The PDK used here is ASAP7 with modified .lib files: the timing, capacitance and power values were changed, while the .lef, .gds and wire RC files are unchanged. All results below are for the modified .lib, and differ from what the original PDK gives.

<file path="config.mk">
export PLATFORM = asap7
export DESIGN_NAME = caliptra_fpga_sync_axil_initiator
export DESIGN_NICKNAME = d
export VERILOG_FILES = /design/src/rtl/caliptra_fpga_sync_axil_initiator.sv
export SDC_FILE = /design/constraint.sdc
export NUM_CORES = 1
export LEC_CHECK = 0
export BC_NLDM_LIB_FILES = /design/modified/asap7sc7p5t_AO_RVT_FF_nldm_211120.lib /design/modified/asap7sc7p5t_INVBUF_RVT_FF_nldm_220122.lib /design/modified/asap7sc7p5t_OA_RVT_FF_nldm_211120.lib /design/modified/asap7sc7p5t_SIMPLE_RVT_FF_nldm_211120.lib /design/modified/asap7sc7p5t_SEQ_RVT_FF_nldm_220123.lib
export BUFFER_PORTS_ARGS = -buffer_cell BUFx2_ASAP7_75t_R
export CORE_MARGIN = 1
export CORE_UTILIZATION = 38
export CORNER = BC
export DETAILED_ROUTE_END_ITERATION = 10
export GPL_ROUTABILITY_DRIVEN = 0
export SYNTH_ARGS = -nofsm -noshare
export SYNTH_HDL_FRONTEND = slang
export SYNTH_SLANG_ARGS = --single-unit
</file>
<file path="constraint.sdc">
# times in ps, capacitances in fF
create_clock -name aclk -period 200 [get_ports aclk]
set_clock_uncertainty 15 [all_clocks]
set_input_delay 30 -clock aclk [delete_from_list [all_inputs] [get_ports aclk]]
set_output_delay 30 -clock aclk [all_outputs]
set_load 10 [all_outputs]
</file>
<file path="src/rtl/caliptra_fpga_sync_axil_initiator.sv">
// Single-outstanding AXI4-Lite initiator for the FPGA sync register block.
// Turns cmd/rsp requests into AXI-Lite reads/writes and reports bus latency.
module caliptra_fpga_sync_axil_initiator #(
   parameter int LAT_W = 16
) (
   input  logic             aclk,
   input  logic             rstn,
   // Command/response side. A transfer happens when valid and ready are both
   // high at a rising aclk edge; valid never drops and payload never changes
   // before that edge, on every channel in both directions.
   input  logic             cmd_valid,
   output logic             cmd_ready,
   input  logic             cmd_write,
   input  logic [31:0]      cmd_addr,
   input  logic [63:0]      cmd_wdata,
   input  logic [7:0]       cmd_wstrb,
   output logic             rsp_valid,
   input  logic             rsp_ready,
   output logic [63:0]      rsp_data,
   output logic [1:0]       rsp_resp,
   output logic             rsp_write,
   output logic [LAT_W-1:0] rsp_latency,
   output logic             arvalid,
   input  logic             arready,
   output logic [31:0]      araddr,
   output logic [2:0]       arprot,
   input  logic             rvalid,
   output logic             rready,
   input  logic [63:0]      rdata,
   input  logic [1:0]       rresp,
   output logic             awvalid,
   input  logic             awready,
   output logic [31:0]      awaddr,
   output logic [2:0]       awprot,
   output logic             wvalid,
   input  logic             wready,
   output logic [63:0]      wdata,
   output logic [7:0]       wstrb,
   input  logic             bvalid,
   output logic             bready,
   input  logic [1:0]       bresp,
   output logic [2:0]       dbg_state
);

   typedef enum logic [2:0] {
      IDLE  = 3'd0,
      RD_A  = 3'd1,
      RD_D  = 3'd2,
      WR_AW = 3'd3,
      WR_B  = 3'd4,
      RSP   = 3'd5
   } state_t;

   state_t           state;
   logic [31:0]      addr_q;
   logic [63:0]      wdata_q;
   logic [7:0]       wstrb_q;
   logic             aw_done;
   logic             w_done;
   logic [LAT_W-1:0] lat_cnt;
   logic [LAT_W-1:0] lat_next;
   logic             aw_fin;
   logic             w_fin;

   assign araddr    = addr_q;
   assign awaddr    = addr_q;
   assign wdata     = wdata_q;
   assign wstrb     = wstrb_q;
   assign arprot    = 3'b000;
   assign awprot    = 3'b000;
   assign dbg_state = state;

   // Count including the current cycle, clamped at all-ones.
   assign lat_next = (lat_cnt == {LAT_W{1'b1}}) ? lat_cnt : lat_cnt + LAT_W'(1);
   assign aw_fin   = aw_done | (awvalid & awready);
   assign w_fin    = w_done | (wvalid & wready);

   always_ff @(posedge aclk or negedge rstn) begin
      if (!rstn) begin
         state       <= IDLE;
         cmd_ready   <= 1'b1;
         rsp_valid   <= 1'b0;
         rsp_data    <= '0;
         rsp_resp    <= '0;
         rsp_write   <= 1'b0;
         rsp_latency <= '0;
         arvalid     <= 1'b0;
         rready      <= 1'b0;
         awvalid     <= 1'b0;
         wvalid      <= 1'b0;
         bready      <= 1'b0;
         addr_q      <= '0;
         wdata_q     <= '0;
         wstrb_q     <= '0;
         aw_done     <= 1'b0;
         w_done      <= 1'b0;
         lat_cnt     <= '0;
      end else begin
         case (state)
            IDLE: begin
               if (cmd_valid) begin
                  addr_q    <= cmd_addr;
                  wdata_q   <= cmd_wdata;
                  wstrb_q   <= cmd_wstrb;
                  lat_cnt   <= '0;
                  cmd_ready <= 1'b0;
                  if (cmd_write) begin
                     awvalid <= 1'b1;
                     wvalid  <= 1'b1;
                     aw_done <= 1'b0;
                     w_done  <= 1'b0;
                     state   <= WR_AW;
                  end else begin
                     arvalid <= 1'b1;
                     state   <= RD_A;
                  end
               end
            end
            RD_A: begin
               lat_cnt <= lat_next;
               if (arready) begin
                  arvalid <= 1'b0;
                  rready  <= 1'b1;
                  state   <= RD_D;
               end
            end
            RD_D: begin
               lat_cnt <= lat_next;
               if (rvalid) begin
                  rready      <= 1'b0;
                  rsp_valid   <= 1'b1;
                  rsp_data    <= rdata;
                  rsp_resp    <= rresp;
                  rsp_write   <= 1'b0;
                  rsp_latency <= lat_next;
                  state       <= RSP;
               end
            end
            WR_AW: begin
               // AW and W retire independently; leave once both have.
               lat_cnt <= lat_next;
               if (awvalid && awready) awvalid <= 1'b0;
               if (wvalid && wready) wvalid <= 1'b0;
               aw_done <= aw_fin;
               w_done  <= w_fin;
               if (aw_fin && w_fin) begin
                  bready <= 1'b1;
                  state  <= WR_B;
               end
            end
            WR_B: begin
               lat_cnt <= lat_next;
               if (bvalid) begin
                  bready      <= 1'b0;
                  rsp_valid   <= 1'b1;
                  rsp_data    <= '0;
                  rsp_resp    <= bresp;
                  rsp_write   <= 1'b1;
                  rsp_latency <= lat_next;
                  state       <= RSP;
               end
            end
            RSP: begin
               if (rsp_ready) begin
                  rsp_valid <= 1'b0;
                  cmd_ready <= 1'b1;
                  state     <= IDLE;
               end
            end
            default: state <= IDLE;
         endcase
      end
   end

endmodule

</file>
<file path="asap7_excerpts/config.mk">
# From asap7/config.mk (excerpt)
# The design's config.mk overrides what is set with ?=.
export DONT_USE_CELLS          = *x1p*_ASAP7* *xp*_ASAP7*
export DONT_USE_CELLS          += SDF* ICG*
export IO_PLACER_H             ?= M4
export IO_PLACER_V             ?= M5
export MIN_ROUTING_LAYER       ?= M2
export MIN_CLK_ROUTING_LAYER   ?= M4
export MAX_ROUTING_LAYER       ?= M7
</file>
<file path="asap7_excerpts/tech.lef">
# From asap7/lef/asap7_tech_1x_201209.lef (excerpt)
LAYER M1
  TYPE ROUTING ;
  DIRECTION VERTICAL ;
  PITCH 0.036 ;
  WIDTH 0.018 ;
END M1
LAYER M2
  TYPE ROUTING ;
  DIRECTION HORIZONTAL ;
  WIDTH 0.018 ;
  PITCH 0.045 0.036 ;
END M2
LAYER M3
  TYPE ROUTING ;
  DIRECTION VERTICAL ;
  PITCH 0.036 ;
  WIDTH 0.018 ;
END M3
LAYER M4
  TYPE ROUTING ;
  DIRECTION HORIZONTAL ;
  PITCH 0.048 ;
  WIDTH 0.024 ;
END M4
LAYER M5
  TYPE ROUTING ;
  DIRECTION VERTICAL ;
  PITCH 0.048 ;
  WIDTH 0.024 ;
END M5
LAYER M6
  TYPE ROUTING ;
  DIRECTION HORIZONTAL ;
  PITCH 0.064 ;
  WIDTH 0.032 ;
END M6
LAYER M7
  TYPE ROUTING ;
  DIRECTION VERTICAL ;
  PITCH 0.064 ;
  WIDTH 0.032 ;
  TYPE ROUTING ;
  DIRECTION VERTICAL ;
END M7
# From asap7/lef/asap7sc7p5t_28_R_1x_220121a.lef (excerpt)
SITE asap7sc7p5t
  CLASS CORE ;
  SIZE 0.054 BY 0.270 ;
END asap7sc7p5t
</file>
<file path="asap7_excerpts/setRC.tcl">
# From asap7/setRC.tcl (excerpt)
# kohm/um and fF/um, for estimates until the routed wires are extracted.
set_layer_rc -layer M2 -resistance 4.62311E-02 -capacitance 1.84542E-01
set_layer_rc -layer M3 -resistance 3.63251E-02 -capacitance 1.53955E-01
set_layer_rc -layer M4 -resistance 2.03083E-02 -capacitance 1.89434E-01
set_layer_rc -layer M5 -resistance 1.93005E-02 -capacitance 1.71593E-01
set_layer_rc -layer M6 -resistance 1.18619E-02 -capacitance 1.76146E-01
set_layer_rc -layer M7 -resistance 1.25311E-02 -capacitance 1.47030E-01
set_wire_rc -signal -resistance 3.23151E-02 -capacitance 1.73323E-01
set_wire_rc -clock -resistance 5.13971E-02 -capacitance 1.44549E-01
</file>
<file path="asap7_excerpts/modified/cells.lib">
/* modified .lib: these are not the original PDK's values */
/* Excerpt of the modified library that the flow read. Cells: for some kinds of gate, the type with
   the most total area after synthesis of the first run. Some cells of the worst setup path after
   layout of the first run are included. Delay tables are given for some arcs of that path, cut to
   the rows and columns near its slews and loads. The other tables are samples, cut to their first
   index points. All files have the units and conditions of the first. Everything else is left out.
   */
/* /design/modified/asap7sc7p5t_AO_RVT_FF_nldm_211120.lib (modified) */
library (asap7sc7p5t_AO_RVT_FF_nldm_211120) {
  delay_model : table_lookup;
  capacitive_load_unit (1,ff);
  leakage_power_unit : "1pW";
  time_unit : "1ps";
  voltage_unit : "1V";
  nom_voltage : 0.77;
  lu_table_template (delay_template_7x7_x1) {
    variable_1 : input_net_transition;
    variable_2 : total_output_net_capacitance;
  }
  power_lut_template (power_template_7x7_x1) {
    variable_1 : input_transition_time;
    variable_2 : total_output_net_capacitance;
  }
  cell (AO21x1_ASAP7_75t_R) {
    area : 0.08748;
    leakage_power () {
      value : 105.799;
    }
    pin (Y) {
      direction : output;
      function : "(A1 * A2) + (B)";
      timing () {
        related_pin : "A2";
        timing_sense : positive_unate;
        timing_type : combinational;
        cell_rise (delay_template_7x7_x1) {
          index_1 ("10, 20, 40");
          index_2 ("0.72, 1.44");
          values ( \
            "11.0184, 12.8322", \
            "12.7546, 14.6129", \
            "14.9142, 16.7618" \
          );
        }
      }
      internal_power () {
        related_pin : "B";
        when : "(!A1 * !A2)";
        rise_power (power_template_7x7_x1) {
          index_1 ("5, 10");
          index_2 ("0.72, 1.44, 2.88");
          values ( \
            "0.165669, 0.173463, 0.180222", \
            "0.157714, 0.164127, 0.171123" \
          );
        }
      }
    }
    pin (A1) {
      direction : input;
      capacitance : 0.589008;
    }
    pin (A2) {
      direction : input;
      capacitance : 0.602464;
    }
    pin (B) {
      direction : input;
      capacitance : 0.60274;
    }
  }
}
/* /design/modified/asap7sc7p5t_INVBUF_RVT_FF_nldm_220122.lib (modified) */
library (asap7sc7p5t_INVBUF_RVT_FF_nldm_211120) {
  lu_table_template (delay_template_7x7_x1) {
    variable_1 : input_net_transition;
    variable_2 : total_output_net_capacitance;
  }
  cell (BUFx2_ASAP7_75t_R) {
    area : 0.0729;
    leakage_power () {
      value : 73.9318;
    }
    pin (Y) {
      direction : output;
      function : "A";
      timing () {
        related_pin : "A";
        timing_sense : positive_unate;
        timing_type : combinational;
        cell_rise (delay_template_7x7_x1) {
          index_1 ("5, 10");
          index_2 ("1.44, 2.88, 5.76");
          values ( \
            "8.46978, 9.99623, 12.703", \
            "9.4875, 11.0101, 13.7184" \
          );
        }
      }
    }
    pin (A) {
      direction : input;
      capacitance : 0.55396;
    }
  }
  cell (BUFx3_ASAP7_75t_R) {
    area : 0.08748;
    pin (Y) {
      direction : output;
      function : "A";
      timing () {
        related_pin : "A";
        timing_sense : positive_unate;
        timing_type : combinational;
        cell_rise (delay_template_7x7_x1) {
          index_1 ("20, 40, 80");
          index_2 ("11.52, 23.04");
          values ( \
            "16.9346, 23.7243", \
            "19.4152, 26.1747", \
            "22.6022, 29.4023" \
          );
        }
      }
    }
    pin (A) {
      direction : input;
      capacitance : 0.665772;
    }
  }
  cell (BUFx6f_ASAP7_75t_R) {
    area : 0.1458;
    pin (Y) {
      direction : output;
      function : "A";
      timing () {
        related_pin : "A";
        timing_sense : positive_unate;
        timing_type : combinational;
        cell_rise (delay_template_7x7_x1) {
          index_1 ("10, 20, 40, 80");
          index_2 ("11.52, 23.04, 46.08, 92.16");
          values ( \
            "11.4558, 15.0152, 21.8958, 35.6576", \
            "13.1503, 16.7313, 23.6259, 37.3201", \
            "15.5226, 19.1023, 26.03, 39.7426", \
            "18.6303, 22.2157, 29.0598, 42.8419" \
          );
        }
      }
    }
    pin (A) {
      direction : input;
      capacitance : 1.27983;
    }
  }
  cell (INVx1_ASAP7_75t_R) {
    area : 0.04374;
    leakage_power () {
      value : 37.5086;
    }
    pin (Y) {
      direction : output;
      function : "!A";
      timing () {
        related_pin : "A";
        timing_sense : negative_unate;
        timing_type : combinational;
        cell_rise (delay_template_7x7_x1) {
          index_1 ("5, 10");
          index_2 ("0.72, 1.44, 2.88");
          values ( \
            "3.75808, 5.18704, 7.98518", \
            "4.82754, 6.40386, 9.18939" \
          );
        }
      }
    }
    pin (A) {
      direction : input;
      capacitance : 0.608507;
    }
  }
}
/* /design/modified/asap7sc7p5t_OA_RVT_FF_nldm_211120.lib (modified) */
library (asap7sc7p5t_OA_RVT_FF_nldm_211120) {
  lu_table_template (delay_template_7x7_x1) {
    variable_1 : input_net_transition;
    variable_2 : total_output_net_capacitance;
  }
  cell (OA21x2_ASAP7_75t_R) {
    area : 0.10206;
    leakage_power () {
      value : 76.9554;
    }
    pin (Y) {
      direction : output;
      function : "(A1 * B) + (A2 * B)";
      timing () {
        related_pin : "A1";
        timing_sense : positive_unate;
        timing_type : combinational;
        cell_rise (delay_template_7x7_x1) {
          index_1 ("5, 10");
          index_2 ("1.44, 2.88, 5.76");
          values ( \
            "17.6737, 20.5333, 25.4315", \
            "19.3252, 22.1854, 27.0798" \
          );
        }
      }
    }
    pin (A1) {
      direction : input;
      capacitance : 0.537971;
    }
    pin (A2) {
      direction : input;
      capacitance : 0.564186;
    }
    pin (B) {
      direction : input;
      capacitance : 0.553599;
    }
  }
}
/* /design/modified/asap7sc7p5t_SIMPLE_RVT_FF_nldm_211120.lib (modified) */
library (asap7sc7p5t_SIMPLE_RVT_FF_nldm_250407) {
  lu_table_template (delay_template_7x7) {
    variable_1 : input_net_transition;
    variable_2 : total_output_net_capacitance;
  }
  power_lut_template (power_template_7x7) {
    variable_1 : input_transition_time;
    variable_2 : total_output_net_capacitance;
  }
  cell (AND3x1_ASAP7_75t_R) {
    area : 0.08748;
    cell_leakage_power : 88.3408;
    leakage_power () {
      value : 88.3408;
    }
    pin (Y) {
      direction : output;
      function : "(A * B * C)";
    }
    pin (A) {
      direction : input;
      capacitance : 0.574923;
    }
    pin (B) {
      direction : input;
      capacitance : 0.538953;
    }
    pin (C) {
      direction : input;
      capacitance : 0.567967;
    }
  }
  cell (AND4x2_ASAP7_75t_R) {
    area : 0.11664;
    pin (Y) {
      direction : output;
      function : "(A * B * C * D)";
      timing () {
        related_pin : "A";
        timing_sense : positive_unate;
        timing_type : combinational;
        cell_rise (delay_template_7x7) {
          index_1 ("20, 40");
          index_2 ("2.88, 5.76");
          values ( \
            "22.5726, 26.4536", \
            "26.1439, 30.055" \
          );
        }
      }
    }
    pin (A) {
      direction : input;
      capacitance : 0.578026;
    }
    pin (B) {
      direction : input;
      capacitance : 0.540005;
    }
    pin (C) {
      direction : input;
      capacitance : 0.538003;
    }
    pin (D) {
      direction : input;
      capacitance : 0.553606;
    }
  }
  cell (NAND2x1_ASAP7_75t_R) {
    area : 0.08748;
    cell_leakage_power : 50.3857;
    leakage_power () {
      value : 50.3857;
    }
    pin (Y) {
      direction : output;
      function : "(!A) + (!B)";
      timing () {
        related_pin : "A";
        timing_sense : negative_unate;
        timing_type : combinational;
        cell_rise (delay_template_7x7) {
          index_1 ("5, 10, 20");
          index_2 ("0.72, 1.44");
          values ( \
            "5.42846, 6.83004", \
            "6.57579, 7.98574", \
            "8.60601, 10.2836" \
          );
        }
      }
    }
    pin (A) {
      direction : input;
      capacitance : 0.809235;
    }
    pin (B) {
      direction : input;
      capacitance : 0.810412;
    }
  }
  cell (NOR2x1_ASAP7_75t_R) {
    area : 0.08748;
    cell_leakage_power : 28.8999;
    leakage_power () {
      value : 28.8999;
    }
    pin (Y) {
      direction : output;
      function : "(!A * !B)";
      timing () {
        related_pin : "A";
        timing_sense : negative_unate;
        timing_type : combinational;
        cell_rise (delay_template_7x7) {
          index_1 ("5, 10");
          index_2 ("0.72, 1.44, 2.88");
          values ( \
            "4.59917, 5.87965, 8.38411", \
            "5.42528, 6.74663, 9.26362" \
          );
        }
      }
      internal_power () {
        related_pin : "B";
        rise_power (power_template_7x7) {
          index_1 ("5, 10, 20");
          index_2 ("0.72, 1.44");
          values ( \
            "0.745955, 0.763194", \
            "0.726788, 0.741084", \
            "0.723401, 0.730655" \
          );
        }
      }
    }
    pin (A) {
      direction : input;
      capacitance : 0.99139;
    }
    pin (B) {
      direction : input;
      capacitance : 1.00481;
    }
  }
  cell (OR4x1_ASAP7_75t_R) {
    area : 0.10206;
    cell_leakage_power : 61.4611;
    leakage_power () {
      value : 61.4611;
    }
    pin (Y) {
      direction : output;
      function : "(A) + (B) + (C) + (D)";
      timing () {
        related_pin : "A";
        timing_sense : positive_unate;
        timing_type : combinational;
        cell_rise (delay_template_7x7) {
          index_1 ("5, 10");
          index_2 ("0.72, 1.44");
          values ( \
            "9.96841, 12.0266", \
            "11.3927, 13.4534" \
          );
        }
      }
    }
    pin (A) {
      direction : input;
      capacitance : 0.492698;
    }
    pin (B) {
      direction : input;
      capacitance : 0.460234;
    }
    pin (C) {
      direction : input;
      capacitance : 0.459251;
    }
    pin (D) {
      direction : input;
      capacitance : 0.472832;
    }
  }
  cell (TIEHIx1_ASAP7_75t_R) {
    area : 0.04374;
    cell_leakage_power : 1.21078;
    leakage_power () {
      value : 1.21078;
    }
    pin (H) {
      direction : output;
      function : "1";
    }
  }
  cell (XNOR2x2_ASAP7_75t_R) {
    area : 0.16038;
    cell_leakage_power : 194.5;
    leakage_power () {
      value : 194.5;
    }
    pin (Y) {
      direction : output;
      function : "(A * B) + (!A * !B)";
      timing () {
        related_pin : "A";
        timing_sense : non_unate;
        timing_type : combinational;
        cell_rise (delay_template_7x7) {
          index_1 ("5, 10, 20");
          index_2 ("1.44, 2.88");
          values ( \
            "19.9059, 22.0826", \
            "21.0151, 23.197", \
            "22.9564, 25.1355" \
          );
        }
      }
    }
    pin (A) {
      direction : input;
      capacitance : 1.16882;
    }
    pin (B) {
      direction : input;
      capacitance : 1.09549;
    }
  }
}
/* /design/modified/asap7sc7p5t_SEQ_RVT_FF_nldm_220123.lib (modified) */
library (asap7sc7p5t_SEQ_RVT_FF_nldm_220123) {
  lu_table_template (delay_template_7x7) {
    variable_1 : input_net_transition;
    variable_2 : total_output_net_capacitance;
  }
  power_lut_template (passive_power_template_7x1) {
    variable_1 : input_transition_time;
  }
  cell (DFFASRHQNx1_ASAP7_75t_R) {
    area : 0.37908;
    leakage_power () {
      value : 213.552;
    }
    pin (QN) {
      direction : output;
      function : "IQN";
      timing () {
        related_pin : "CLK";
        timing_sense : non_unate;
        timing_type : rising_edge;
        cell_rise (delay_template_7x7) {
          index_1 ("5, 10");
          index_2 ("1.44, 2.88, 5.76");
          values ( \
            "34.8092, 39.8226, 48.1457", \
            "36.1209, 41.1367, 49.4581" \
          );
        }
      }
    }
    pin (CLK) {
      direction : input;
      capacitance : 0.477994;
      internal_power () {
        when : "(!D * !RESETN * !SETN * !QN)";
        rise_power (passive_power_template_7x1) {
          index_1 ("5, 10");
          values ( \
            "0.3345, 0.32966" \
          );
        }
      }
    }
    pin (D) {
      direction : input;
      capacitance : 0.592258;
    }
    pin (RESETN) {
      direction : input;
      capacitance : 0.762764;
    }
    pin (SETN) {
      direction : input;
      capacitance : 1.10624;
    }
    ff (IQN,IQNN) {
      clear : "!SETN";
      clocked_on : "CLK";
      next_state : "!D";
      preset : "!RESETN";
    }
  }
}
</file>
# results with the modified .lib
Word level (Yosys, flattened, before mapping)
Cells that the tools add are included.
W data, S select, Z words.

storage, ports and cells
  register bits = 215
  input bits = 182
  output and inout bits = 235
  logic and storage cells = 112

cells by class
  add/subtract/negate cells = 1
  equality and inequality tests = 16
  multiplexer cells = 48
  bitwise operators = 4
  reductions and logical operators = 25

operators by type and width
  cell                     count
  $mux W64                 2
  $pmux W64 S2             1
  $mux W16                 4
  $pmux W16 S2             2
  $ne A2 B2 Y1 const B     10
  $mux W1                  18
  $mux W3                  6
  $pmux W1 S2              9
  $pmux W3 S6              1
  $add A16 B1 Y16 const B  1
  $eq A16 B16 Y1 const B   1
  $reduce_and A4 Y1        4
  $reduce_and A3 Y1        5
  $reduce_bool A2 Y1       7
  $eq A3 B2 Y1 const B     2
  $eq A3 B3 Y1 const B     2
  $mux W2                  3
  $reduce_and A6 Y1        1
  $pmux W2 S2              1
  $reduce_and A2 Y1        2
  $reduce_or A4 Y1         1
  $eq A3 B1 Y1 const B     1
  $logic_and A1 B1 Y1      3
  $logic_not A3 Y1         1
  other kinds (4)          6

Depth between registers and ports, before layout
Gate-level depths: netlist of the first run.

  depth after elaboration = 5
  gate-level depth with buffers = 7
  depth with buffers taken out = 4

Least setup slack after synthesis of the first run
No wires, ideal clock.

  path type = flip-flop to flip-flop
  start = reg state[0], in the netlist dbg_state[0]
  end = reg rsp_latency[1]
  setup time = 12.7 ps
  data arrival time = 168.2 ps
  data required time = 172.3 ps
  slack = 4.1 ps
  cell stages (with the launch flop) = 7
  buffers on the path = 2
  clock period less this slack = 195.9 ps
  path through = DFFASRHQNx1 > BUFx2 > INVx1 > OR4x1 > BUFx2 > NAND2x1 > OA22x2

on the way
  word-level cells in the longest chain between the ends = 3
  elaborated cells between the ends (all ways) = 7
  classes of those cells = 4 x eq/ne; 1 x mux; 2 x reduce/logical

RTL lines
  what                                                          RTL line  source
  start, declared                                               54        state_t state;
  start signal, assigned                                        80        state <= IDLE;
  start signal, assigned                                        112       state <= WR_AW;
  start signal, assigned                                        115       state <= RD_A;
  $eq A3 B3 Y1 or $eq A3 B2 Y1 (tied branches)                  99        case (state)
  $ne A2 B2 Y1 (no line) or $reduce_bool A2 Y1 (tied branches)  --
  $reduce_and A3 Y1 (no line)                                   --
  end signal, assigned                                          135       rsp_latency <= lat_next;
  end signal, assigned                                          159       rsp_latency <= lat_next;
  end, declared                                                 22        output logic [LAT_W-1:0] rsp_latency,

Several ways; a longest one is shown, not always the timed one.
A chain may end at the register's enable or synchronous reset.

Worst setup path after layout of the first run
  start = reg state[0], in the netlist dbg_state[0]
  end = reg addr_q[4], in the netlist araddr[4]

on the way
  word-level cells in the longest chain between the ends = 2

RTL lines
  what                         RTL line  source
  $logic_not A3 Y1             99
  $reduce_and A2 Y1 (no line)  --
  end signal, assigned         102       addr_q <= cmd_addr;
  end, declared                55        logic [31:0] addr_q;

No other way between the ends.

The excerpt's cells in the synthesized netlist of the first run
instances and area
  cell type                      count  area (µm²)
  DFFASRHQNx1                    215    81.502
  AO21x1                         114    9.973
  NOR2x1                         112    9.798
  INVx1                          216    9.448
  BUFx2                          97     7.071
  OA21x2                         20     2.041
  OR4x1                          13     1.327
  AND3x1                         12     1.050
  NAND2x1                        10     0.875
  XNOR2x2                        5      0.802
  BUFx3                          2      0.175
  TIEHIx1                        1      0.044
  types not in the excerpt (27)  177    22.847
  total                          994    146.952

Worst setup path after layout of the first run, arc by arc
Extracted parasitics: loads include the wires, and delays are computed at the effective capacitance, not at the whole load.

start of the path
  path type = flip-flop to flip-flop
  launch clock arrival = 46.9 ps

arcs
  cell type    timing arc  edges         wire delay to the input (ps)  input transition (ps)  load (fF)  cell delay (ps)  output arrival (ps)
  DFFASRHQNx1  CLK -> QN   rise -> rise  0.0                           7.7                    3.10       41.1             88.0
  BUFx3        A -> Y      rise -> rise  0.2                           25.0                   12.16      16.1             104.3
  AND4x2       A -> Y      rise -> rise  2.6                           21.3                   4.02       23.9             130.8
  BUFx6f       A -> Y      rise -> rise  1.2                           15.8                   47.34      13.6             145.5
  BUFx6f       A -> Y      rise -> rise  21.6                          72.4                   13.28      18.1             185.1
  AO21x1       A2 -> Y     rise -> rise  1.5                           13.3                   0.82       11.8             198.5
  BUFx2        A -> Y      rise -> rise  0.1                           6.7                    0.91       8.2              206.8

end of the path
  data arrival time = 206.9 ps
  data required time = 219.5 ps
  slack = 12.6 ps

# results with the modified .lib
==> impl_metrics.xml, run 1 <==
<?xml version="1.0" encoding="UTF-8"?>
<metrics>
  <group name="status">
    <metric name="run_status" unit="">finished clean</metric>
  </group>
  <group name="cells_and_area">
    <metric name="layout.cells.non_filler" unit="">2460</metric>
    <metric name="top_library_cells_by_usage_in_the_layout_fill_and_taps_aside" unit="">BUFx2_ASAP7_75t_R (1119), INVx1_ASAP7_75t_R (216), DFFASRHQNx1_ASAP7_75t_R (215), TIEHIx1_ASAP7_75t_R (215), AO21x1_ASAP7_75t_R (114)</metric>
    <metric name="layout.cells.most_common" unit="">BUFx2_ASAP7_75t_R</metric>
    <metric name="insertedDiodeCount" unit="">0</metric>
    <metric name="final_nets" unit="">2481</metric>
    <metric name="postLayoutCoreUtil" unit="%">64.6</metric>
    <metric name="final_layout_size_suffix_gt1_share" unit="%">54.5</metric>
    <metric name="synthToLayoutAreaGrowth" unit="%">67.4</metric>
  </group>
  <group name="drt">
    <metric name="drt-initial-drc-count" unit="">272</metric>
    <metric name="totalWireLength" unit="mm">4.91</metric>
    <metric name="route.detailed.drc" unit="">0</metric>
    <metric name="wl_per_cell" unit="µm">1.99</metric>
    <metric name="ant_nets" unit="">0</metric>
    <metric name="via_count" unit="">14918</metric>
    <metric name="m2Wirelength" unit="mm">1.59</metric>
    <metric name="route.m3.wl" unit="mm">2.39</metric>
    <metric name="drt-pass1-iter-count" unit="">6</metric>
    <metric name="drt-vias-per-instance" unit="">6.06</metric>
    <metric name="wl_m4" unit="µm">677</metric>
  </group>
  <group name="sta">
    <metric name="finalSetupTns" unit="ps">0</metric>
    <metric name="finalHoldViolations" unit="">0</metric>
    <metric name="setup_repair_after_global_routing_missed_its_margin" unit="">no</metric>
    <metric name="final_period_minus_worst_setup_slack" unit="ps">187</metric>
    <metric name="timing.fmax" unit="MHz">5340</metric>
    <metric name="fin_worst_hold_slack" unit="ps">1.74</metric>
    <metric name="tightest_slew" unit="ps">95.6</metric>
    <metric name="period_share" unit="%">93.7</metric>
    <metric name="drv_slew" unit="">0</metric>
    <metric name="setup_violations" unit="">0</metric>
    <metric name="timing.slew.headroom" unit="%">70.1</metric>
  </group>
  <group name="grt">
    <metric name="grt_util_all_layers" unit="%">10.7</metric>
    <metric name="grt_first_pass_wirelength" unit="mm">6.55</metric>
    <metric name="grt_pass1_vias" unit="">12415</metric>
    <metric name="globalRouteOverflowTotal" unit="">0</metric>
    <metric name="maximum_number_of_pins_on_one_net_before_global_route_repair" unit="">67</metric>
  </group>
  <group name="cts">
    <metric name="worstSkewPairLatency" unit="ps">47</metric>
    <metric name="cts_sinks" unit="">215</metric>
    <metric name="post_cts_resize_count" unit="">0</metric>
    <metric name="cts_inserted_buffers" unit="">27</metric>
    <metric name="cts_setup_buffers" unit="">0</metric>
    <metric name="cts-root-to-sink-buffers" unit="">3</metric>
    <metric name="cts-htree-levels" unit="">1</metric>
    <metric name="cts-root-buf" unit="">BUFx4_ASAP7_75t_R</metric>
    <metric name="clk_pin_slew" unit="ps">8</metric>
    <metric name="cts_tree" unit="">built</metric>
  </group>
  <group name="power">
    <metric name="cellLeakagePower" unit="nW">111</metric>
    <metric name="power.ir.vdd_worst" unit="mV">17.7</metric>
    <metric name="power-per-cell-area" unit="nW/µm²">50100</metric>
  </group>
  <group name="die">
    <metric name="placementRows" unit="">72</metric>
    <metric name="design.core.area" unit="µm²">381</metric>
    <metric name="dieHeight" unit="µm">21.7</metric>
    <metric name="dieArea" unit="µm²">469</metric>
    <metric name="num_io_pins" unit="">417</metric>
    <metric name="floorplan.die.width" unit="µm">21.7</metric>
    <metric name="initial_core_util" unit="%">38.6</metric>
  </group>
  <group name="setup_path">
    <metric name="critical_path.endpoint_type" unit="">flop</metric>
    <metric name="worst_ep_arrival_time" unit="ps">207</metric>
    <metric name="cell_count_of_the_worst_reg_to_reg_path" unit="">6</metric>
    <metric name="reg2reg_setup_slack" unit="ps">13</metric>
    <metric name="crit_required" unit="ps">219</metric>
    <metric name="start_kind" unit="">flop</metric>
    <metric name="critical_path_class" unit="">flop to flop</metric>
    <metric name="critical_path.max_fanout" unit="">50</metric>
    <metric name="crit-reg2reg-launch" unit="">dbg_state[0]</metric>
    <metric name="timing.rr.end" unit="">araddr[4]</metric>
  </group>
  <group name="synthesis">
    <metric name="avg_cell_area_syn" unit="µm²">0.148</metric>
    <metric name="synthesis.yosys.warnings" unit="">1</metric>
    <metric name="asyncSetResetFlopFracSynth" unit="%">100</metric>
    <metric name="post_synth_num_cell_types" unit="">39</metric>
    <metric name="yosys_most_used_dff" unit="">DFFASRHQNx1_ASAP7_75t_R</metric>
    <metric name="synth_seq_cells" unit="">215</metric>
    <metric name="synth_cells" unit="">994</metric>
    <metric name="yosys.area.top_type" unit="">DFFASRHQNx1_ASAP7_75t_R</metric>
    <metric name="yosys-top-cells-area" unit="">DFFASRHQNx1_ASAP7_75t_R (55%), AO21x1_ASAP7_75t_R (6.8%), NOR2x1_ASAP7_75t_R (6.7%)</metric>
    <metric name="post-synth-top-area-fraction" unit="%">55.5</metric>
    <metric name="post_synth_instance_area" unit="µm²">147</metric>
    <metric name="sequential_area_share_after_synthesis" unit="%">55.5</metric>
  </group>
  <group name="min_path">
    <metric name="worst_hold_path_type" unit="">input port to asynchronous set/reset pin</metric>
  </group>
  <group name="placed_design">
    <metric name="detailed_place_hpwl" unit="mm">3.00</metric>
    <metric name="placedCellCount" unit="">1715</metric>
    <metric name="numPortBuffers" unit="">410</metric>
  </group>
  <group name="run">
    <metric name="max_cap_violations" unit="">0</metric>
  </group>
</metrics>
through the flow:
stage / worst slack (ps) / power [mW] / cell area (µm²)
after floorplan: 4.06 / 8.36 / 157
after global placement: 20.9 / 9.65 / 188
after detailed placement: 18.1 / 9.67 / 188
after CTS: 15.6 / 11.8 / 221
after global routing: 8.27 / 12.6 / 246
final: 12.6 / 12.3 / 246
sequential cells by signal, summed over array words and instances (netlist names), 2 cells and up:
name         count
rsp_latency     16
araddr          32
lat_cnt         16
wstrb            8
wdata           64
dbg_state        3
rsp_resp         2
rsp_data        64
worst max-delay path, cell delays in order (launching register included):
cell	delay [ps]
DFFASRHQNx1_ASAP7_75t_R	41
BUFx3_ASAP7_75t_R	16
AND4x2_ASAP7_75t_R	24
BUFx6f_ASAP7_75t_R	14
BUFx6f_ASAP7_75t_R	18
AO21x1_ASAP7_75t_R	12
BUFx2_ASAP7_75t_R	8
cells in the mapped netlist, drive strengths merged, types with 12 or more instances:
cell type  number
INV           216
DFFASRHQN     215
AO21          114
NOR2          112
BUF           100
AO22           66
OA21           20
OR4            14
AOI22          13
OA211          13
AND3           12
cell type report:
| type | instances | area, µm² |
|---|---|---|
| clock buffer | 45 | 6.53 |
| clock inverter | 1 | 0.321 |
| fill | 1745 | 135 |
| inverter | 216 | 9.45 |
| multi-input combinational | 461 | 48.6 |
| sequential | 215 | 81.5 |
| tap | 144 | 4.20 |
| tie | 221 | 9.67 |
| timing repair buffer | 1157 | 85.8 |
routing by layer:
metal / GRT usage, % / part of all wire, %
M2: 23.8 / 32
M7: 0 / 0
M6: 0 / 0
M3: 20.7 / 49
M5: 3.45 / 4.9
M4: 4.76 / 14
repair_timing:
| action | CTS | global route |
|---|---|---|
| hold buffers | 353 | 346 |
| setup endpoints to repair | 0 | 0 |
| hold endpoints to repair | 316 | 180 |
how the worst max path moves through the flow:
stage            startpoint             end  cells after the start
2_1_floorplan  dbg_state[0]  rsp_latency[1]                      6
3_3_place_gp   dbg_state[0]      lat_cnt[3]                      5
3_5_place_dp   dbg_state[0]      lat_cnt[8]                      5
4_1_cts        dbg_state[0]      lat_cnt[7]                      5
5_1_grt        dbg_state[0]      lat_cnt[7]                      5
6_report       dbg_state[0]       araddr[4]                      6
power by group:
part / internal, mW / switching (mW) / leakage (nW)
Sequential: 2.54 / 0.398 / 27.1
Clock: 0.895 / 0.561 / 4.72
Combinational: 3.19 / 4.73 / 79.1
kinds of logic (layout without fill, tap and decap cells):
family                 count (synthesis)  count (layout)  share of synthesized area [%]
buffers and inverters                316            1419                           11.4
AO/OA/AOI/OAI                        271             271                           20.9
flip-flops                           215             215                           55.5
AND/OR/NAND/NOR                      184             184                           11.5
XOR/XNOR                               6               6                          0.655
other                                  2             221                         0.0595
No activity file was read; power rests on OpenSTA's default activity.
==> run 2: changes to the inputs <==
--- a/config.mk
+++ b/config.mk
@@ -12,6 +12,8 @@
 export CORNER = BC
 export DETAILED_ROUTE_END_ITERATION = 10
 export GPL_ROUTABILITY_DRIVEN = 0
+export PLACE_DENSITY = 0.77
+export RECOVER_POWER = 50
 export SYNTH_ARGS = -nofsm -noshare
 export SYNTH_HDL_FRONTEND = slang
 export SYNTH_SLANG_ARGS = --single-unit
==> constraint.sdc (replaced) <==
# times in ps, capacitances in fF
create_clock -name aclk -period 156 [get_ports aclk]
set_clock_uncertainty 15 [all_clocks]
set_input_delay 23.4 -clock aclk [delete_from_list [all_inputs] [get_ports aclk]]
set_output_delay 23.4 -clock aclk [all_outputs]
set_load 10 [all_outputs]
# results with the modified .lib
==> run 2 against run 1 <==
The flow now finishes with violations (negative hold slack, negative setup slack). Maximum frequency rose by 8.1%. Setup slack lost 30 ps. Final cell count rose by 10%. Critical endpoint is now rsp_latency[12].
==> impl_metrics.xml, run 2 (synthesized netlist as in run 1, its figures left out) <==
<?xml version="1.0" encoding="UTF-8"?>
<metrics>
  <group name="cells_and_area">
    <metric name="layout.cells.most_common" unit="">BUFx2_ASAP7_75t_R</metric>
    <metric name="finish.instance_area" unit="µm²">277</metric>
    <metric name="insertedDiodeCount" unit="">0</metric>
    <metric name="synthToLayoutAreaGrowth" unit="%">88.7</metric>
    <metric name="multiInputGateArea" unit="µm²">51.4</metric>
    <metric name="final_nets" unit="">2734</metric>
    <metric name="final_layout_size_suffix_gt1_share" unit="%">62.6</metric>
    <metric name="regArea" unit="µm²">81.5</metric>
    <metric name="num-fill-cells" unit="">1199</metric>
    <metric name="top_library_cells_by_usage_in_the_layout_fill_and_taps_aside" unit="">BUFx2_ASAP7_75t_R (1226), DFFASRHQNx1_ASAP7_75t_R (215), TIEHIx1_ASAP7_75t_R (215)</metric>
  </group>
  <group name="cts">
    <metric name="cts-root-buf" unit="">BUFx4_ASAP7_75t_R</metric>
    <metric name="cts_tree" unit="">built</metric>
    <metric name="clk_pin_slew" unit="ps">9</metric>
    <metric name="worstSkewPairLatency" unit="ps">48</metric>
    <metric name="cts_inserted_buffers" unit="">26</metric>
    <metric name="cts-htree-levels" unit="">1</metric>
    <metric name="cts-root-to-sink-buffers" unit="">3</metric>
    <metric name="cts_sinks" unit="">215</metric>
  </group>
  <group name="sta">
    <metric name="timing.fmax" unit="MHz">5770</metric>
    <metric name="finalSetupTns" unit="ps">-762</metric>
    <metric name="setup_violations" unit="">168</metric>
    <metric name="timing.slew.headroom" unit="%">74.8</metric>
    <metric name="final_period_minus_worst_setup_slack" unit="ps">173</metric>
    <metric name="finalHoldViolations" unit="">21</metric>
    <metric name="fin_worst_hold_slack" unit="ps">-15.0</metric>
    <metric name="setup_repair_after_global_routing_missed_its_margin" unit="">yes</metric>
    <metric name="period_share" unit="%">111</metric>
    <metric name="post-route-worst-setup-slack" unit="ps">-17.5</metric>
    <metric name="tightest_slew" unit="ps">80.8</metric>
    <metric name="drv_slew" unit="">0</metric>
  </group>
  <group name="die">
    <metric name="initial_core_util" unit="%">38.6</metric>
    <metric name="design.core.area" unit="µm²">381</metric>
    <metric name="dieHeight" unit="µm">21.7</metric>
    <metric name="floorplan.die.width" unit="µm">21.7</metric>
    <metric name="num_io_pins" unit="">417</metric>
    <metric name="dieArea" unit="µm²">469</metric>
    <metric name="placementRows" unit="">72</metric>
  </group>
  <group name="run">
    <metric name="max_cap_violations" unit="">0</metric>
  </group>
  <group name="drt">
    <metric name="via_count" unit="">17925</metric>
    <metric name="totalWireLength" unit="mm">6.72</metric>
    <metric name="ant_nets" unit="">0</metric>
    <metric name="route.detailed.drc" unit="">0</metric>
    <metric name="drt-vias-per-instance" unit="">6.61</metric>
    <metric name="wl_per_cell" unit="µm">2.48</metric>
    <metric name="drt-pass1-iter-count" unit="">4</metric>
    <metric name="drt-initial-drc-count" unit="">433</metric>
  </group>
  <group name="grt">
    <metric name="groute.layer.m2.usage" unit="%">25.2</metric>
    <metric name="grt-busiest-layer" unit="">M3</metric>
    <metric name="globalRouteOverflowTotal" unit="">0</metric>
    <metric name="global_route.usage.m3" unit="%">26.1</metric>
    <metric name="grt_first_pass_wirelength" unit="mm">7.47</metric>
    <metric name="grt.m4_usage" unit="%">4.06</metric>
    <metric name="grt_pass1_vias" unit="">13801</metric>
    <metric name="maximum_number_of_pins_on_one_net_before_global_route_repair" unit="">30</metric>
    <metric name="grt_util_all_layers" unit="%">12.1</metric>
  </group>
  <group name="setup_path">
    <metric name="critical_path_class" unit="">flop to flop</metric>
    <metric name="critical_path.max_fanout" unit="">7</metric>
    <metric name="cell_count_of_the_worst_reg_to_reg_path" unit="">4</metric>
    <metric name="crit_required" unit="ps">174</metric>
    <metric name="crit-reg2reg-launch" unit="">lat_cnt[0]</metric>
    <metric name="reg2reg_setup_slack" unit="ps">-17</metric>
    <metric name="critical_path.endpoint_type" unit="">flop</metric>
    <metric name="worst_ep_arrival_time" unit="ps">192</metric>
    <metric name="timing.rr.end" unit="">rsp_latency[12]</metric>
    <metric name="start_kind" unit="">flop</metric>
  </group>
  <group name="placed_design">
    <metric name="numPortBuffers" unit="">410</metric>
    <metric name="detailed_place_hpwl" unit="mm">3.02</metric>
    <metric name="place_area" unit="µm²">194</metric>
  </group>
  <group name="status">
    <metric name="failed_checks" unit="">negative hold slack, negative setup slack</metric>
    <metric name="run_status" unit="">finished with violations</metric>
  </group>
  <group name="power">
    <metric name="cellLeakagePower" unit="nW">141</metric>
    <metric name="power-per-cell-area" unit="nW/µm²">61000</metric>
    <metric name="power.ir.vdd_worst" unit="mV">18.6</metric>
  </group>
  <group name="min_path">
    <metric name="holdPathStages" unit="">4</metric>
    <metric name="timing.hold.worst.start" unit="">cmd_wdata[4]</metric>
    <metric name="hold_end" unit="">wdata[4]</metric>
    <metric name="worst_hold_path_type" unit="">input port to flop</metric>
  </group>
</metrics>
run 2: changes by cell type in the layout (fill, tap and decap cells not counted), sizes merged:
cell,previous run,this run
CKINVDC,1,0
INV,216,220
BUF,1202,1449
AND2,7,8
NAND2,10,11
run 2: worst max-delay path: stages (launching register included):
cell and delay, ps:
DFFASRHQNx1_ASAP7_75t_R 38, OR4x1_ASAP7_75t_R 29, OR3x2_ASAP7_75t_R 32, OA211x2_ASAP7_75t_R 36, AOI211x1_ASAP7_75t_R 8
run 2: worst max path at each step:
stage,from,endpoint,slack (ps),depth (start not counted)
floorplan,lat_cnt[4],lat_cnt[13],-26,4
global placement,lat_cnt[4],lat_cnt[13],-16,4
detailed placement,lat_cnt[4],lat_cnt[13],-17,4
CTS,lat_cnt[7],rsp_latency[12],-14,4
global route,lat_cnt[7],rsp_latency[12],-19,4
finish,lat_cnt[0],rsp_latency[12],-17,4
run 2: repair_timing:
action,in CTS,in global routing
endpoints found under the hold margin,398,174
gates resized for setup,116,130
pin swaps,66,87
endpoints found under the setup margin,160,189
gates cloned,18,17
hold buffers,372,453
setup buffers,32,15
run 2: area by class of cell:
class                   count  share of cell area [%]
repair buffers           1409                    41.3
flip-flops and latches    215                    29.4
multi-input cells         463                    18.5
tie cells                 221                    3.49
inverters                 216                    3.44
clock buffers              40                    2.25
well taps                 144                    1.51
clock inverters             4                   0.131
run 2: layer usage:
layer  part of all wire (%)  wire length (µm)  up-vias
M3                       51              3460     2167
M5                      6.3               423       14
M2                       26              1760     9259
M1                        -                 -     6062
M6                    0.045                 3        6
M7                     0.18                12        -
M4                       16              1060      417
run 2: per-stage QoR:
step | worst slack (ps) | hold WS (ps) | power, mW | utilization (%) | cells
floorplan | -26.1 | -13.8 | 10.8 | - | 1213
detailed placement | -17.5 | 11.2 | 12.7 | 50.9 | 1764
CTS | -13.9 | -19.9 | 15.6 | 62.1 | 2228
global route | -19.0 | -16.9 | 17.2 | 72.8 | 2712
finish | -17.5 | -15.0 | 16.9 | 72.8 | 2712
global placement | -15.7 | 10.5 | 12.7 | 50.9 | 1764
run 2: power by group:
group	internal (mW)	switching, mW
Sequential	3.26	0.616
Clock	1.13	0.772
Combinational	4.69	6.47
Total	9.07	7.85
==> run 3: changes to the inputs <==
--- a/config.mk
+++ b/config.mk
@@ -6,7 +6,7 @@
 export NUM_CORES = 1
 export LEC_CHECK = 0
 export BC_NLDM_LIB_FILES = /design/modified/asap7sc7p5t_AO_RVT_FF_nldm_211120.lib /design/modified/asap7sc7p5t_INVBUF_RVT_FF_nldm_220122.lib /design/modified/asap7sc7p5t_OA_RVT_FF_nldm_211120.lib /design/modified/asap7sc7p5t_SIMPLE_RVT_FF_nldm_211120.lib /design/modified/asap7sc7p5t_SEQ_RVT_FF_nldm_220123.lib
-export BUFFER_PORTS_ARGS = -buffer_cell BUFx2_ASAP7_75t_R
+export BUFFER_PORTS_ARGS = -buffer_cell BUFx4_ASAP7_75t_R
 export CORE_MARGIN = 1
 export CORE_UTILIZATION = 38
 export CORNER = BC
# results with the modified .lib
==> run 3 against run 2 <==
The run ends with negative setup slack unresolved. First-iteration DRC count down 18%. Routed wire length down 1.3%. Worst hold slack better by 16 ps. Clock-buffer cell count unchanged. Clock power up 6%. Final area up 2.9%. Sequential power about the same. Critical path depth up 5. Core utilization up 2.1 points. Non-clock buffer count down 60. Final cell count down 2.2%. Register-to-register slack about the same. Largest cell class unchanged. Largest power group unchanged. Highest routed layer unchanged.
==> impl_metrics.xml, run 3 (synthesized netlist as in run 1, its figures left out) <==
<?xml version="1.0" encoding="UTF-8"?>
<metrics>
  <group name="status">
    <metric name="run_status" unit="">finished with violations</metric>
    <metric name="failed_checks" unit="">negative setup slack</metric>
  </group>
  <group name="cts">
    <metric name="cts_tree" unit="">built</metric>
    <metric name="cts_inserted_buffers" unit="">26</metric>
    <metric name="cts-root-to-sink-buffers" unit="">3</metric>
    <metric name="clk_pin_slew" unit="ps">10</metric>
    <metric name="cts-htree-levels" unit="">1</metric>
    <metric name="worstSkewPairLatency" unit="ps">50</metric>
    <metric name="cts-root-buf" unit="">BUFx4_ASAP7_75t_R</metric>
    <metric name="cts_sinks" unit="">215</metric>
  </group>
  <group name="drt">
    <metric name="route.m3.wl" unit="mm">3.48</metric>
    <metric name="drt-pass1-iter-count" unit="">6</metric>
    <metric name="totalWireLength" unit="mm">6.64</metric>
    <metric name="via_count" unit="">17649</metric>
    <metric name="wl_per_cell" unit="µm">2.50</metric>
    <metric name="route.detailed.drc" unit="">0</metric>
    <metric name="drt-initial-drc-count" unit="">353</metric>
    <metric name="wl_m4" unit="µm">951</metric>
    <metric name="drt-vias-per-instance" unit="">6.66</metric>
    <metric name="m2Wirelength" unit="mm">1.85</metric>
    <metric name="ant_nets" unit="">0</metric>
  </group>
  <group name="sta">
    <metric name="final_period_minus_worst_setup_slack" unit="ps">174</metric>
    <metric name="finalSetupTns" unit="ps">-2376</metric>
    <metric name="post-route-worst-setup-slack" unit="ps">-18.4</metric>
    <metric name="setup_repair_after_global_routing_missed_its_margin" unit="">yes</metric>
    <metric name="finalHoldViolations" unit="">0</metric>
    <metric name="timing.slew.headroom" unit="%">66.3</metric>
    <metric name="timing.fmax" unit="MHz">5730</metric>
    <metric name="tightest_slew" unit="ps">108</metric>
    <metric name="period_share" unit="%">112</metric>
    <metric name="drv_slew" unit="">0</metric>
    <metric name="setup_violations" unit="">214</metric>
  </group>
  <group name="placed_design">
    <metric name="detailed_place_hpwl" unit="mm">3.06</metric>
    <metric name="place_ws" unit="ps">-14.5</metric>
    <metric name="numPortBuffers" unit="">410</metric>
  </group>
  <group name="setup_path">
    <metric name="cell_count_of_the_worst_reg_to_reg_path" unit="">9</metric>
    <metric name="cp.depth" unit="">9</metric>
    <metric name="critPathMaxStageDelay" unit="ps">33</metric>
    <metric name="worst_ep_arrival_time" unit="ps">193</metric>
    <metric name="critical_path.max_fanout" unit="">11</metric>
    <metric name="crit-reg2reg-launch" unit="">dbg_state[1]</metric>
    <metric name="crit_required" unit="ps">174</metric>
    <metric name="timing.rr.end" unit="">araddr[7]</metric>
    <metric name="critical_path_class" unit="">flop to flop</metric>
    <metric name="startpoint" unit="">dbg_state[1]</metric>
    <metric name="start_kind" unit="">flop</metric>
    <metric name="critical-path-top-cell-by-count" unit="">BUFx6f_ASAP7_75t_R</metric>
    <metric name="timing.critical_path.cells" unit="">BUFx3 -&gt; BUFx6f -&gt; BUFx6f -&gt; BUFx12f -&gt; AND4x2 -&gt; BUFx6f -&gt; BUFx6f -&gt; BUFx12f -&gt; AO21x1</metric>
    <metric name="critical_path.endpoint_type" unit="">flop</metric>
    <metric name="cpLargestDelayFamily" unit="">buffers and inverters</metric>
    <metric name="reg2reg_setup_slack" unit="ps">-18</metric>
    <metric name="path_buf_inv" unit="">7</metric>
    <metric name="cp_max_stage_cell" unit="">DFFASRHQNx1_ASAP7_75t_R</metric>
  </group>
  <group name="die">
    <metric name="placementRows" unit="">72</metric>
    <metric name="initial_core_util" unit="%">38.6</metric>
    <metric name="dieHeight" unit="µm">21.7</metric>
    <metric name="dieArea" unit="µm²">469</metric>
    <metric name="design.core.area" unit="µm²">381</metric>
    <metric name="num_io_pins" unit="">417</metric>
    <metric name="floorplan.die.width" unit="µm">21.7</metric>
  </group>
  <group name="min_path">
    <metric name="worst_hold_path_type" unit="">input port to flop</metric>
    <metric name="holdPathStages" unit="">6</metric>
    <metric name="timing.hold.worst.start" unit="">rdata[30]</metric>
    <metric name="hold_end" unit="">rsp_data[30]</metric>
  </group>
  <group name="cells_and_area">
    <metric name="final_layout_size_suffix_gt1_share" unit="%">61.3</metric>
    <metric name="final_nets" unit="">2673</metric>
    <metric name="num-fill-cells" unit="">1177</metric>
    <metric name="synthToLayoutAreaGrowth" unit="%">94.1</metric>
    <metric name="layout.cells.most_common" unit="">BUFx2_ASAP7_75t_R</metric>
    <metric name="top_library_cells_by_usage_in_the_layout_fill_and_taps_aside" unit="">BUFx2_ASAP7_75t_R (758), BUFx4_ASAP7_75t_R (406), DFFASRHQNx1_ASAP7_75t_R (215), TIEHIx1_ASAP7_75t_R (215), INVx1_ASAP7_75t_R (212)</metric>
    <metric name="insertedDiodeCount" unit="">0</metric>
  </group>
  <group name="power">
    <metric name="power-per-cell-area" unit="nW/µm²">62500</metric>
    <metric name="combPwrFrac" unit="%">67.0</metric>
    <metric name="clock_power_share" unit="%">11.3</metric>
    <metric name="cell_internal_pwr" unit="mW">9.99</metric>
    <metric name="switching_power" unit="mW">7.84</metric>
    <metric name="power_frac_seq" unit="%">21.7</metric>
    <metric name="power.ir.vdd_worst" unit="mV">20.7</metric>
    <metric name="cellLeakagePower" unit="nW">151</metric>
    <metric name="switching_share" unit="%">44.0</metric>
  </group>
  <group name="run">
    <metric name="max_cap_violations" unit="">0</metric>
  </group>
  <group name="grt">
    <metric name="grt_first_pass_wirelength" unit="mm">7.31</metric>
    <metric name="grt_pass1_vias" unit="">13449</metric>
    <metric name="globalRouteOverflowTotal" unit="">0</metric>
    <metric name="grt_util_all_layers" unit="%">11.9</metric>
    <metric name="maximum_number_of_pins_on_one_net_before_global_route_repair" unit="">44</metric>
  </group>
</metrics>
run 3: cell types whose count changed in the layout (fill, tap and decap cells not counted), moves of 5 or more:
cell | before | now
BUFx3_ASAP7_75t_R | 102 | 93
BUFx4_ASAP7_75t_R | 5 | 406
BUFx6f_ASAP7_75t_R | 51 | 59
AO22x2_ASAP7_75t_R | 65 | 60
BUFx2_ASAP7_75t_R | 1226 | 758
BUFx12f_ASAP7_75t_R | 29 | 34
AO22x1_ASAP7_75t_R | 1 | 6
run 3: stage by stage:
stage / instance area, µm² / instances / total power [mW] / utilization, % / hold WS [ps]
after CTS: 244 / 2205 / 16.1 / 64.1 / -16.7
after floorplan: 157 / 1213 / 10.8 / - / -13.8
after global placement: 205 / 1762 / 13.5 / 53.9 / 15.2
after global routing: 285 / 2651 / 18.1 / 74.9 / -1.17
final: 285 / 2651 / 17.8 / 74.9 / 1.09
after detailed placement: 205 / 1762 / 13.5 / 53.9 / 14.4
run 3: power groups by stage:
stage	Clock, mW	Combinational (mW)	Sequential, mW
finish	2.01	12.0	3.87
floorplan	0	7.04	3.71
global route	2.07	12.1	3.89
global placement	0	9.72	3.76
detailed placement	0	9.77	3.78
CTS	1.98	10.4	3.75
run 3: area by class of cell:
| class | instances | area, µm² | area share (%) |
|---|---|---|---|
| clock buffers | 40 | 6.66 | 2.34 |
| clock inverters | 4 | 0.321 | 0.112 |
| inverters | 216 | 9.55 | 3.35 |
| multi-input cells | 462 | 50.9 | 17.9 |
| flip-flops and latches | 215 | 81.5 | 28.6 |
| well taps | 144 | 4.20 | 1.47 |
| tie cells | 221 | 9.67 | 3.39 |
| repair buffers | 1349 | 122 | 42.9 |
run 3: layer usage:
metal	share of wire (%)	vias up	track usage, %
M6	0	4	0
M4	14	341	4.03
M7	0.14	-	0
M1	-	5941	-
M2	28	9320	25.0
M3	52	2039	25.6
M5	5.2	4	3.67
run 3: repair_timing:
action                                  in CTS  in global routing
hold buffers                               369                381
pin swaps                                   79                118
hold endpoints to repair                   354                172
setup buffers                               23                 50
gates cloned                                 7                 25
endpoints found under the setup margin      43                214
resized for setup                           58                183
run 3: worst max-delay path by stage:
stage	endpoint	slack, ps
floorplan	lat_cnt[13]	-26
global placement	lat_cnt[13]	-15
detailed placement	lat_cnt[13]	-14
CTS	lat_cnt[13]	-13
global route	wdata[3]	-22
finish	araddr[7]	-18
run 3: tightest hold or removal path: cells and delay by family:
family                 cells  cell delay, ps
AO/OA/AOI/OAI              1              12
buffers and inverters      5              41
